[src/rtl/nanov_pkg.sv]
// Shared constants and helpers for the nanov MMIO register block.
// Word/address widths, the invalid-address marker, default page and a bit-reverse helper.
package nanov_pkg;

    localparam int unsigned WORD_W = 32;
    localparam int unsigned ADDR_W = 8;
    localparam int unsigned CNT_W  = 5;

    typedef logic [WORD_W-1:0] word_t;
    typedef logic [ADDR_W-1:0] addr_t;

    localparam addr_t      ADDR_INVALID = 8'hff;
    localparam logic [7:0] DEFAULT_PAGE = 8'h10;

    // Mirror a word end-for-end: bit i takes bit WORD_W-1-i.
    function automatic word_t bit_reverse(input word_t w);
        word_t r;
        r = '0;
        for (int unsigned i = 0; i < WORD_W; i++) begin
            r[i] = w[WORD_W-1-i];
        end
        return r;
    endfunction

endpackage

[src/rtl/nanov_mmio_regs_if.sv]
// CPU-side bus of the nanov MMIO register block.
// master: raw_data_in, latch_addr, latch_data, read_req out; register/readback status in.
// slave : the reverse; regs_out packs reg k at [32k+31:32k].
interface nanov_mmio_regs_if #(
    parameter int unsigned NUM_REGS = 4
);
    import nanov_pkg::*;

    word_t                      raw_data_in;
    logic                       latch_addr;
    logic                       latch_data;
    logic                       read_req;
    logic [NUM_REGS*WORD_W-1:0] regs_out;
    logic [NUM_REGS-1:0]        wr_strobe;
    logic                       sel_valid;
    logic                       rd_data;
    logic                       rd_busy;

    modport master (
        output raw_data_in, latch_addr, latch_data, read_req,
        input  regs_out, wr_strobe, sel_valid, rd_data, rd_busy
    );

    modport slave (
        input  raw_data_in, latch_addr, latch_data, read_req,
        output regs_out, wr_strobe, sel_valid, rd_data, rd_busy
    );

endinterface

[src/rtl/nanov_shift_out.sv]
// Serial readback: captures a word on load, then presents it LSB first, one bit per cycle.
// Ports: cpu_clk, rst (async, active high), load, load_word in; rd_data, rd_busy out.
// rd_busy is high for exactly WORD_W cycles after the load edge; rd_data is 0 when idle.
module nanov_shift_out
    import nanov_pkg::*;
(
    input  logic  cpu_clk,
    input  logic  rst,
    input  logic  load,
    input  word_t load_word,
    output logic  rd_data,
    output logic  rd_busy
);

    localparam logic [CNT_W-1:0] LAST_BIT = CNT_W'(WORD_W - 1);

    word_t            shift_q;
    logic [CNT_W-1:0] cnt_q;

    // Bit 0 is presented straight from the load edge; the shifter holds the remaining bits.
    always_ff @(posedge cpu_clk or posedge rst) begin
        if (rst) begin
            shift_q <= '0;
            cnt_q   <= '0;
            rd_data <= 1'b0;
            rd_busy <= 1'b0;
        end else if (load && !rd_busy) begin
            shift_q <= load_word >> 1;
            cnt_q   <= '0;
            rd_data <= load_word[0];
            rd_busy <= 1'b1;
        end else if (rd_busy) begin
            if (cnt_q == LAST_BIT) begin
                shift_q <= '0;
                cnt_q   <= '0;
                rd_data <= 1'b0;
                rd_busy <= 1'b0;
            end else begin
                shift_q <= shift_q >> 1;
                cnt_q   <= cnt_q + CNT_W'(1);
                rd_data <= shift_q[0];
            end
        end
    end

endmodule

[src/rtl/nanov_mmio_regs.sv]
// MMIO register block: address decode, register file, write strobes and serial readback.
// Ports: cpu_clk, rst (async, active high), bus (nanov_mmio_regs_if.slave):
//   raw_data_in/latch_addr/latch_data/read_req in; regs_out/wr_strobe/sel_valid/rd_data/rd_busy out.
module nanov_mmio_regs
    import nanov_pkg::*;
#(
    parameter int unsigned NUM_REGS     = 4,
    parameter logic [7:0]  PAGE         = DEFAULT_PAGE,
    parameter bit          REVERSE_BITS = 1'b1,
    parameter bit          AUTO_INC     = 1'b0
) (
    input logic              cpu_clk,
    input logic              rst,
    nanov_mmio_regs_if.slave bus
);

    localparam addr_t LAST_ADDR = addr_t'(NUM_REGS - 1);

    word_t               regs_q [NUM_REGS];
    addr_t               addr_q;
    logic                sel_valid_q;
    logic [NUM_REGS-1:0] wr_strobe_q;

    logic                       addr_hit;
    logic                       write_acc;
    logic                       rd_load;
    word_t                      wr_word;
    word_t                      rd_word;
    logic [NUM_REGS*WORD_W-1:0] regs_flat;
    logic                       rd_busy;
    logic                       rd_data;

    assign addr_hit  = (bus.raw_data_in[31:24] == PAGE) && (32'(bus.raw_data_in[7:0]) < NUM_REGS);
    assign write_acc = bus.latch_data && sel_valid_q;
    assign wr_word   = REVERSE_BITS ? bit_reverse(bus.raw_data_in) : bus.raw_data_in;
    assign rd_load   = bus.read_req && sel_valid_q && !rd_busy;

    // Register file and one-cycle write strobes; strobe rises together with the new value.
    always_ff @(posedge cpu_clk or posedge rst) begin
        if (rst) begin
            for (int k = 0; k < int'(NUM_REGS); k++) begin
                regs_q[k] <= '0;
            end
            wr_strobe_q <= '0;
        end else begin
            for (int k = 0; k < int'(NUM_REGS); k++) begin
                wr_strobe_q[k] <= write_acc && (addr_q == addr_t'(k));
                if (write_acc && (addr_q == addr_t'(k))) begin
                    regs_q[k] <= wr_word;
                end
            end
        end
    end

    // Address register: a new address beats auto-increment; incrementing past the end invalidates.
    always_ff @(posedge cpu_clk or posedge rst) begin
        if (rst) begin
            addr_q      <= ADDR_INVALID;
            sel_valid_q <= 1'b0;
        end else if (bus.latch_addr) begin
            addr_q      <= addr_hit ? bus.raw_data_in[7:0] : ADDR_INVALID;
            sel_valid_q <= addr_hit;
        end else if (AUTO_INC && write_acc) begin
            if (addr_q == LAST_ADDR) begin
                addr_q      <= ADDR_INVALID;
                sel_valid_q <= 1'b0;
            end else begin
                addr_q <= addr_q + addr_t'(1);
            end
        end
    end

    // Readback source is the pre-edge register value, so a same-cycle write is not seen.
    always_comb begin
        rd_word = '0;
        for (int k = 0; k < int'(NUM_REGS); k++) begin
            if (addr_q == addr_t'(k)) begin
                rd_word = regs_q[k];
            end
        end
    end

    always_comb begin
        regs_flat = '0;
        for (int k = 0; k < int'(NUM_REGS); k++) begin
            regs_flat[k*WORD_W +: WORD_W] = regs_q[k];
        end
    end

    nanov_shift_out u_shift_out (
        .cpu_clk   (cpu_clk),
        .rst       (rst),
        .load      (rd_load),
        .load_word (rd_word),
        .rd_data   (rd_data),
        .rd_busy   (rd_busy)
    );

    assign bus.regs_out  = regs_flat;
    assign bus.wr_strobe = wr_strobe_q;
    assign bus.sel_valid = sel_valid_q;
    assign bus.rd_data   = rd_data;
    assign bus.rd_busy   = rd_busy;

endmodule

[src/flat_wrapper.sv]
// flat-port wrapper written by rule: the top's interface ports become plain ports
module nanov_mmio_regs_flat import nanov_pkg::*;
#(
    parameter int unsigned NUM_REGS     = 4,
    parameter logic [7:0]  PAGE         = DEFAULT_PAGE,
    parameter bit          REVERSE_BITS = 1'b1,
    parameter bit          AUTO_INC     = 1'b0
)
  (cpu_clk, rst, bus_raw_data_in, bus_latch_addr, bus_latch_data, bus_read_req, bus_regs_out, bus_wr_strobe, bus_sel_valid, bus_rd_data, bus_rd_busy);
  nanov_mmio_regs_if #(.NUM_REGS(NUM_REGS)) bus_i ();
  input logic cpu_clk;
  input logic rst;
  input wire logic [$bits(bus_i.raw_data_in)-1:0] bus_raw_data_in;
  input wire logic [$bits(bus_i.latch_addr)-1:0] bus_latch_addr;
  input wire logic [$bits(bus_i.latch_data)-1:0] bus_latch_data;
  input wire logic [$bits(bus_i.read_req)-1:0] bus_read_req;
  output wire logic [$bits(bus_i.regs_out)-1:0] bus_regs_out;
  output wire logic [$bits(bus_i.wr_strobe)-1:0] bus_wr_strobe;
  output wire logic [$bits(bus_i.sel_valid)-1:0] bus_sel_valid;
  output wire logic [$bits(bus_i.rd_data)-1:0] bus_rd_data;
  output wire logic [$bits(bus_i.rd_busy)-1:0] bus_rd_busy;
  assign bus_i.raw_data_in = bus_raw_data_in;
  assign bus_i.latch_addr = bus_latch_addr;
  assign bus_i.latch_data = bus_latch_data;
  assign bus_i.read_req = bus_read_req;
  assign bus_regs_out = bus_i.regs_out;
  assign bus_wr_strobe = bus_i.wr_strobe;
  assign bus_sel_valid = bus_i.sel_valid;
  assign bus_rd_data = bus_i.rd_data;
  assign bus_rd_busy = bus_i.rd_busy;
  nanov_mmio_regs #(.NUM_REGS(NUM_REGS), .PAGE(PAGE), .REVERSE_BITS(REVERSE_BITS), .AUTO_INC(AUTO_INC)) u_core (.cpu_clk(cpu_clk), .rst(rst), .bus(bus_i));
endmodule
[config.mk]
export PLATFORM = asap7
export DESIGN_NAME = nanov_mmio_regs_flat
export DESIGN_NICKNAME = d
export VERILOG_FILES = /design/src/rtl/nanov_pkg.sv /design/src/rtl/nanov_mmio_regs_if.sv /design/src/rtl/nanov_shift_out.sv /design/src/rtl/nanov_mmio_regs.sv /design/src/flat_wrapper.sv
export SDC_FILE = /design/constraint.sdc
export NUM_CORES = 1
export LEC_CHECK = 0
export ABC_AREA = 1
export ABC_CLOCK_PERIOD_IN_PS = 600
export BUFFER_PORTS_ARGS = -buffer_cell BUFx2_ASAP7_75t_R
export CAP_MARGIN = 20
export CORE_MARGIN = 1
export CORE_UTILIZATION = 40
export CORNER = BC
export DETAILED_ROUTE_END_ITERATION = 10
export PLACE_DENSITY = 0.68
export SYNTH_ARGS = -nofsm -noshare
export SYNTH_HDL_FRONTEND = slang
export SYNTH_HIERARCHICAL = 1
export SYNTH_MINIMUM_KEEP_SIZE = 0
export SYNTH_SLANG_ARGS = --single-unit
[constraint.sdc]
# times in ps, capacitances in fF
create_clock -name cpu_clk -period 600 [get_ports cpu_clk]
set_clock_uncertainty 15 [all_clocks]
set_input_delay 120 -clock cpu_clk [delete_from_list [all_inputs] [get_ports cpu_clk]]
set_output_delay 120 -clock cpu_clk [all_outputs]
set_load 1 [all_outputs]
==> results of run 1 <==
registers in the layout, indices dropped and copies added, names as in the netlist:
| signal | count |
|---|---|
| u_core/addr_q | 3 |
| u_core/bus.regs_out | 128 |
| u_core/bus.sel_valid | 1 |
| u_core/u_shift_out/shift_q | 31 |
| u_core/bus.wr_strobe | 4 |
| u_core/u_shift_out/cnt_q | 5 |
| u_core/u_shift_out/rd_busy | 1 |
| u_core/u_shift_out/rd_data | 1 |
synth_stat cells:
cell type and instances:
AO22x1 1, OAI21x1 116, AOI21x1 36, AND2x2 4, BUFx6f 6, NAND2x2 3
NOR2x2 5, INVx2 2, BUFx3 19, OR2x2 2, NAND2x1 179, AND3x1 20
AO21x1 3, DFFASRHQNx1 174, AND4x1 1, NAND3x1 1, BUFx4f 2, BUFx2 32
NOR2x1 16, INVx1 193, INVx3 2, TIEHIx1 2, AOI22x1 77, OA21x2 66
power breakdown:
group	switching, W	internal, W	total, W	leakage [nW]
registers	0.0000676	0.000512	0.000580	20.5
clock network	0.000177	0.000190	0.000367	4.38
logic	0.000320	0.000211	0.000531	59.4
layer usage:
metal / part of all wire / wire [um]
M6: 0 / 0
M2: 0.38 / 1197
M5: 0.038 / 119
M7: 0 / 0
M4: 0.10 / 329
M3: 0.48 / 1496
layout make-up:
cell class	count	area (um2)
clock buffers	20	3.849
clock inverters	11	1.196
fillers	1789	175.7
inverters	197	8.733
multi-input cells	530	57.08
flip-flops and latches	174	65.96
well taps	136	3.966
tie cells	174	7.611
repair buffers	183	14.01
kinds of logic (layout without fill, tap and decap cells):
logic type / count (synthesis) / count (layout)
compound gates: 299 / 299
buf+inv: 256 / 411
flops: 174 / 174
other cells: 2 / 174
simple gates: 231 / 231
final timing paths:
kind                                                        to                           start  cells past startpoint  slack, ps
worst max-delay path                  u_core/bus.regs_out[111]                u_core/addr_q[1]                      7        229
worst min-delay path            u_core/u_shift_out/shift_q[21]  u_core/u_shift_out/shift_q[22]                      1         20
worst max register to register        u_core/bus.regs_out[111]                u_core/addr_q[1]                      7        229
worst min register to register  u_core/u_shift_out/shift_q[21]  u_core/u_shift_out/shift_q[22]                      1         20
max in group asynchronous              u_core/bus.regs_out[77]                             rst                      3        394
min in group asynchronous          u_core/u_shift_out/cnt_q[0]                             rst                      2         49
through the flow:
stage / utilization / hold WS [ps]
after floorplan: - / 21.66
after global placement: 0.4640 / 22.44
after detailed placement: 0.4655 / 22.68
after CTS: 0.4804 / 19.76
after global routing: 0.4804 / 19.61
final: 0.4804 / 19.67
==> results.cfg, run 1 <==
[outcome]
status = complete, no violations

[worst_setup_path]
cp_cell_sequence = INVx3 -> NAND2x2 -> NOR2x2 -> NAND2x2 -> BUFx6f -> NAND2x1 -> OAI21x1
cpMostUsedCell = NAND2x2
crit_path_top_delay_cell = NAND2x2
cp.arrival_ps = 402
required_ps = 632
cp-start-kind = flip-flop
crit_path_end_kind = flip-flop
worst-path-max-fanout = 40
cp_num_buf_inv = 2
path_class = reg -> reg
cp_slowest_stage_delay_ps = 89
critPathTopFamily = simple AND/OR/NAND/NOR gates

[logic_synthesis]
netlist_top_cells_area = DFFASRHQNx1 (48%), NAND2x1 (11%), OAI21x1 (9.9%), AOI22x1 (8.2%), INVx1 (6.2%)
synthSimpleGateAreaFrac = 0.1519
synth_comb_area_leader = compound AO/OA/AOI/OAI gates
synth_seq_cells = 174
yosys.area_share.xor_xnor = 0
synth_compound_area_frac = 0.2640
yosysTopAreaCellShare = 0.4825
synth_largest_area_cell = DFFASRHQNx1
synth_area_um2 = 136.7
yosys_warnings = 34
synthCells = 962
synth.distinct_cells = 24
synth_seq_area_share = 0.4825
synthAdderAreaFrac = 0
avgSynthCellArea_um2 = 0.1421

[route]
drtAntennaViolNets = 0
remaining_drc_errors = 0
wl_um = 3143
drt_first_pass_iters = 3
drt_iter0_markers = 174
vias = 9585
routed_via_density = 6.726
routedWlPerCell_um = 2.206

[final_layout]
final_cell_mix = INVx1 (192), NAND2x1 (175), DFFASRHQNx1 (174), TIEHIx1 (174), BUFx2 (172)
drive_gt1_frac = 0.2351
antenna_cells = 0
fin_cells = 1425
areaGrowthSynthToFinish_pct = 18.80
fin_area_um2 = 162.4
nets = 1314
layout_commonest_cell = INVx1

[die]
die_x_um = 20.49
io_pins = 172
initial_core_util = 0.4043
fp-row-count = 68
dieArea_um2 = 419.7
coreArea_um2 = 338.1
die-height_um = 20.49

[timing]
rsz0062_at_grt = false
setup_viol = 0
min_period_ps = 370.7
fin_crit_sh = 0.6179
fmaxAchievable_mhz = 2697
hold_violations = 0
setup_slack_ps = 229.3
slew_headroom = 0.4117
finalSetupTns_ps = 0
finalMaxSlewViolations = 0
worstMarginPinSlew_ps = 188.3

[pwr]
p_total_w = 0.001478
ir_drop_v = 0.002523
power_density_nw_per_um2 = 9099
cellLeakagePower_nw = 84.32

[global_routing]
grt_max_degree = 66
grt_use_m4 = 0.02992
grt_pass1_vias = 8806
overflow = 0
grt_first_pass_wirelength_um = 4830
groute.layer.m3.usage = 0.1785
grtUsagem2 = 0.2216
gr-max-usage-layer = M2
grt_use_total = 0.09264

[job]
drv_cap = 0

[clocking]
cts-buffers-inserted = 17
clock_latency_ps = 64
path_clk_slew_ps = 14
cts_sinks = 174
h-tree-depth = 4
hold_buffers = 0
post-cts-setup-buffers = 0
tritoncts = built
cts_resized = 0
root_buffer = BUFx4
cts_buffer_depth = 2

[placed_design]
place_inst = 1394
place_hpwl_um = 2199
pre_cts_ws_ps = 234.8
io_buffers = 171
placed_area_um2 = 157.4
gp_congestion = 0.5465

[worst_hold_path]
hp-class = reg -> reg
(Power assumes the default switching activity.)
==> run 2: changes to the inputs <==
Settings changed: ABC_AREA 1 to 0, ABC_CLOCK_PERIOD_IN_PS 600 to 320, PLACE_DENSITY 0.68 to 0.71.
Clock period 600 ps to 320 ps, I/O delays scaled along.
==> results.cfg, run 2 <==
[outcome]
status = complete, no violations

[pwr]
netSwitchingFraction = 0.3182
internal_power_w = 0.0009354
comb_power_share = 0.090
ir_drop_v = 0.003639
switchingPower_w = 0.0004366
clockPowerShare = 0.520
seqPwrFrac = 0.390
power_density_nw_per_um2 = 8437
cellLeakagePower_nw = 90.25
p_total_w = 0.001372

[route]
drtAntennaViolNets = 0
vias = 10820
drt_iter0_markers = 313
drt_first_pass_iters = 4
remaining_drc_errors = 0
routedWlPerCell_um = 2.475
wl_um = 3556
routed_via_density = 7.527

[timing]
worstMarginPinSlew_ps = 132.3
finalSetupTns_ps = 0
min_period_ps = 298.7
finalMaxSlewViolations = 0
fin_crit_sh = 0.9336
slew_headroom = 0.5866
setup_viol = 0
fmaxAchievable_mhz = 3347
rsz0062_at_grt = false
hold_violations = 0

[worst_setup_path]
critPathTopFamily = buffers and inverters
reg2reg_depth = 6
crit_path_end_kind = output port
r2r_slack_ps = 50
r2r-end = u_core/u_shift_out/shift_q[26]
path_depth = 3
cp_slowest_stage_delay_ps = 54
cp.arrival_ps = 220
worst-path-max-fanout = 18
cp_cell_sequence = INVx2 -> BUFx3 -> BUFx2
cp-start-kind = flip-flop
cp_num_buf_inv = 3
r2r-start = u_core/addr_q[0]
required_ps = 241
crit_path_top_delay_cell = DFFASRHQNx1
path_class = reg -> out

[logic_synthesis]
synth_seq_area_share = 0.4802
ys.flop_type = DFFASRHQNx1
synth.distinct_cells = 40
synthTopCellsByCount = INVx1 (208), DFFASRHQNx1 (174), OA21x2 (98), AO21x1 (94), BUFx2 (45)
async_flop_share = 1.000
yosys_warnings = 34
synth_area_um2 = 137.4
netlist_top_cells_area = DFFASRHQNx1 (48%), OA21x2 (7.3%), INVx1 (6.6%), AO21x1 (6.0%), AO222x2 (3.6%)
synth_largest_area_cell = DFFASRHQNx1
synth_most_common_cell = INVx1
avgSynthCellArea_um2 = 0.1409
synth_seq_cells = 174
synthCells = 975
yosysTopAreaCellShare = 0.4802

[die]
fp-row-count = 68
initial_core_util = 0.4051
dieArea_um2 = 421.5
die_x_um = 20.53
coreArea_um2 = 339.1
io_pins = 172
die-height_um = 20.53

[global_routing]
groute.layer.m3.usage = 0.2029
gr-max-usage-layer = M2
grt_use_total = 0.1004
grt_first_pass_wirelength_um = 5395
grt_pass1_vias = 9605
overflow = 0
grtUsagem2 = 0.2288
grt_max_degree = 65
grt_use_m4 = 0.02941

[clocking]
clock_latency_ps = 66
root_buffer = BUFx4
h-tree-depth = 4
path_clk_slew_ps = 13
post-cts-setup-buffers = 0
tritoncts = built
cts-buffers-inserted = 17
cts_sinks = 174
cts_buffer_depth = 2

[final_layout]
antenna_cells = 0
final_cell_mix = INVx1 (207), BUFx2 (186), DFFASRHQNx1 (174), TIEHIx1 (174), OA21x2 (98)
largest_reg_flops = 128
fin_area_um2 = 162.6
fin_cells = 1437
nets = 1325
drive_gt1_frac = 0.3536
areaGrowthSynthToFinish_pct = 18.39
utilization = 0.4796
nFillCells = 1677
layout_commonest_cell = INVx1

[placed_design]
io_buffers = 171
gp_congestion = 0.5783
placed_area_um2 = 156.1
place_inst = 1391
place_hpwl_um = 2469

[worst_hold_path]
hp-class = in -> reg
hold_path_depth = 2
hold_end = u_core/bus.regs_out[46]
hp-start = bus_raw_data_in[17]

[job]
drv_cap = 0
run 2: cell count changes after synthesis, sizes merged, moves of 36 or more:
| cell | delta |
|---|---|
| AOI22 | -77 |
| NAND2 | -175 |
| OR5 | +36 |
| OR4 | +37 |
| AO21 | +91 |
| OAI21 | -115 |
run 2: layer usage:
metal  wire length, um  vias up
M3                1748      901
M1                   -     3784
M2                1236     5990
M5                 135        0
M6                   0        0
M4                 435      141
M7                   0        -
run 2: final cells by class:
| class | count | area [um2] | area share |
|---|---|---|---|
| Clock buffer | 20 | 3.849 | 0.02367 |
| Clock inverter | 12 | 1.618 | 0.009952 |
| Inverter | 212 | 9.390 | 0.05774 |
| Multi-Input combinational cell | 500 | 54.12 | 0.3328 |
| Sequential cell | 174 | 65.96 | 0.4056 |
| Tap cell | 136 | 3.966 | 0.02439 |
| Tie cell | 174 | 7.611 | 0.04680 |
| Timing Repair Buffer | 209 | 16.11 | 0.09907 |
run 2: worst max path at each step:
stage / from / end / slack [ps]
finish: u_core/bus.sel_valid / bus_sel_valid / 21
global route: u_core/bus.sel_valid / bus_sel_valid / 17
CTS: u_core/bus.sel_valid / bus_sel_valid / 25
detailed placement: u_core/addr_q[0] / u_core/u_shift_out/shift_q[26] / 59
global placement: u_core/addr_q[0] / u_core/u_shift_out/shift_q[20] / 61
floorplan: rst / u_core/addr_q[0] / 60
run 2: what timing repair did:
action / CTS / global route
gates resized for setup: 0 / 0
hold buffers: 5 / 9
hold endpoints to repair: 20 / 9
run 2: cell families after synthesis:
logic type | after synthesis | synth area share
AO/OA/AOI/OAI | 300 | 0.2467
XOR/XNOR | 1 | 0.001168
buffers and inverters | 299 | 0.1251
flip-flops | 174 | 0.4802
other | 2 | 0.0006369
AND/OR/NAND/NOR | 199 | 0.1462
run 2: stage by stage:
step / worst slack (ps) / hold WS, ps
final: 21.26 / 2.377
after detailed placement: 58.60 / 24.39
after floorplan: 60.36 / 23.12
after CTS: 25.26 / 0.2360
after global routing: 16.94 / 0.07762
after global placement: 61.04 / 24.00
run 2: worst reg2reg max path, stage delays in order (launching register included):
cell         delay [ps]
DFFASRHQNx1          51
BUFx6f               28
AND3x1               79
AO222x2              40
AND2x2               15
AO21x1               11
AO22x2               16
run 2: power by group through the flow:
| stage | logic [W] | clock network [W] | registers [W] |
|---|---|---|---|
| 2_1_floorplan | 0.0000723 | 0 | 0.000549 |
| 3_3_place_gp | 0.000119 | 0 | 0.000548 |
| 3_5_place_dp | 0.000119 | 0 | 0.000548 |
| 4_1_cts | 0.000121 | 0.000712 | 0.000536 |
| 5_1_grt | 0.000131 | 0.000736 | 0.000535 |
| 6_report | 0.000124 | 0.000713 | 0.000535 |
==> run 3: changes to the inputs <==
Settings changed: ABC_AREA 0 to 1.
==> results.cfg, run 3 (synthesis gave the netlist of run 1 again) <==
[pwr]
cellLeakagePower_nw = 87.19
ir_drop_v = 0.005427
power_density_nw_per_um2 = 16790

[clocking]
post-cts-setup-buffers = 0
tritoncts = built
cts_sinks = 174
root_buffer = BUFx4
cts-buffers-inserted = 17
h-tree-depth = 4
cts_buffer_depth = 2
cts_resized = 0
hold_buffers = 12
path_clk_slew_ps = 16
clock_latency_ps = 66

[timing]
fmaxAchievable_mhz = 3782
finalMaxSlewViolations = 0
finalSetupTns_ps = 0
slew_headroom = 0.5138
setup_viol = 0
setup_slack_ps = 55.57
hold_violations = 0
worstMarginPinSlew_ps = 155.6
min_period_ps = 264.4
rsz0062_at_grt = false
fin_crit_sh = 0.8264

[route]
drt_first_pass_iters = 3
drt_iter0_markers = 162
routedWlPerCell_um = 2.122
wl_um = 3106
routed_via_density = 6.605
vias = 9670
remaining_drc_errors = 0
drtAntennaViolNets = 0

[worst_setup_path]
cp-start-kind = flip-flop
cp.arrival_ps = 297
critPathTopFamily = simple AND/OR/NAND/NOR gates
worst-path-max-fanout = 53
required_ps = 352
path_class = reg -> reg
cp_slowest_stage_delay_ps = 61
cp_num_buf_inv = 2
crit_path_end_kind = flip-flop
cp_cell_sequence = INVx3 -> NAND2x2 -> NOR2x2 -> NAND2x2 -> BUFx6f -> NAND2x1 -> OAI21x1
cpMostUsedCell = NAND2x2
crit_path_top_delay_cell = DFFASRHQNx1

[die]
die_x_um = 20.49
coreArea_um2 = 338.1
fp-row-count = 68
initial_core_util = 0.4043
die-height_um = 20.49
dieArea_um2 = 419.7
io_pins = 172

[global_routing]
grt_use_total = 0.09154
grt_first_pass_wirelength_um = 4789
overflow = 0
grt_max_degree = 54
grt_pass1_vias = 8927

[final_layout]
largest_reg_flops = 128
areaGrowthSynthToFinish_pct = 21.43
drive_gt1_frac = 0.2575
final_cell_mix = BUFx2 (197), INVx1 (192), NAND2x1 (175)
layout_commonest_cell = BUFx2
antenna_cells = 0
nets = 1352

[worst_hold_path]
hp-class = in -> reg

[placed_design]
gp_congestion = 0.5691
pre_cts_ws_ps = 71.33
io_buffers = 171
place_hpwl_um = 2248

[job]
drv_cap = 0

[outcome]
status = complete, no violations
## run 3: changes by cell type in the layout (fill, tap and decap cells not counted), sizes merged, moves of 36 or more
cell	delta
AOI22	+77
OR5	-36
OAI21	+115
OR4	-37
AO21	-91
NAND2	+175
## run 3: stage by stage
stage | cells | power, W | hold slack [ps] | instance area [um2] | util
final | 1464 | 0.002787 | 2.019 | 166.0 | 0.4910
after global routing | 1464 | 0.002878 | 0.08039 | 166.0 | 0.4910
after CTS | 1452 | 0.002793 | 0.09771 | 165.1 | 0.4884
after detailed placement | 1408 | 0.002096 | 23.06 | 158.4 | 0.4686
after global placement | 1408 | 0.002085 | 22.47 | 158.4 | 0.4686
after floorplan | 1134 | 0.001885 | 21.66 | 144.2 | -
## run 3: cell type report
type | count | area (um2)
Clock buffer | 20 | 3.747
Clock inverter | 12 | 2.056
Fill cell | 1752 | 172.1
Inverter | 197 | 8.733
Multi-Input combinational cell | 530 | 57.08
Sequential cell | 174 | 65.96
Tap cell | 136 | 3.966
Tie cell | 174 | 7.611
Timing Repair Buffer | 221 | 16.84
## run 3: where the power goes
| group | switching, W | internal [W] | leakage, nW |
|---|---|---|---|
| clock network | 0.000349 | 0.000353 | 4.49 |
| logic | 0.000612 | 0.000396 | 62.2 |
| registers | 0.000118 | 0.000960 | 20.5 |
| total | 0.00108 | 0.00171 | 87.2 |
## run 3: final timing paths
path                                                  end  slack (ps)                           start  cells past startpoint
min                               u_core/bus.regs_out[19]           2             bus_raw_data_in[12]                      2
min in group asynchronous         u_core/bus.regs_out[54]           8                             rst                      2
max in group asynchronous        u_core/bus.regs_out[107]         180                             rst                      3
max                              u_core/bus.regs_out[118]          56                u_core/addr_q[1]                      7
max reg2reg                      u_core/bus.regs_out[118]          56                u_core/addr_q[1]                      7
min reg2reg                u_core/u_shift_out/shift_q[18]          18  u_core/u_shift_out/shift_q[19]                      1
## run 3: routing by layer
metal / routed length (um) / part of all wire / GRT usage
M3: 1560 / 0.50 / 0.1876
M2: 1150 / 0.37 / 0.2095
M6: 0 / 0 / 0
M5: 95 / 0.031 / 0.02060
M7: 0 / 0 / 0
M4: 299 / 0.096 / 0.02973
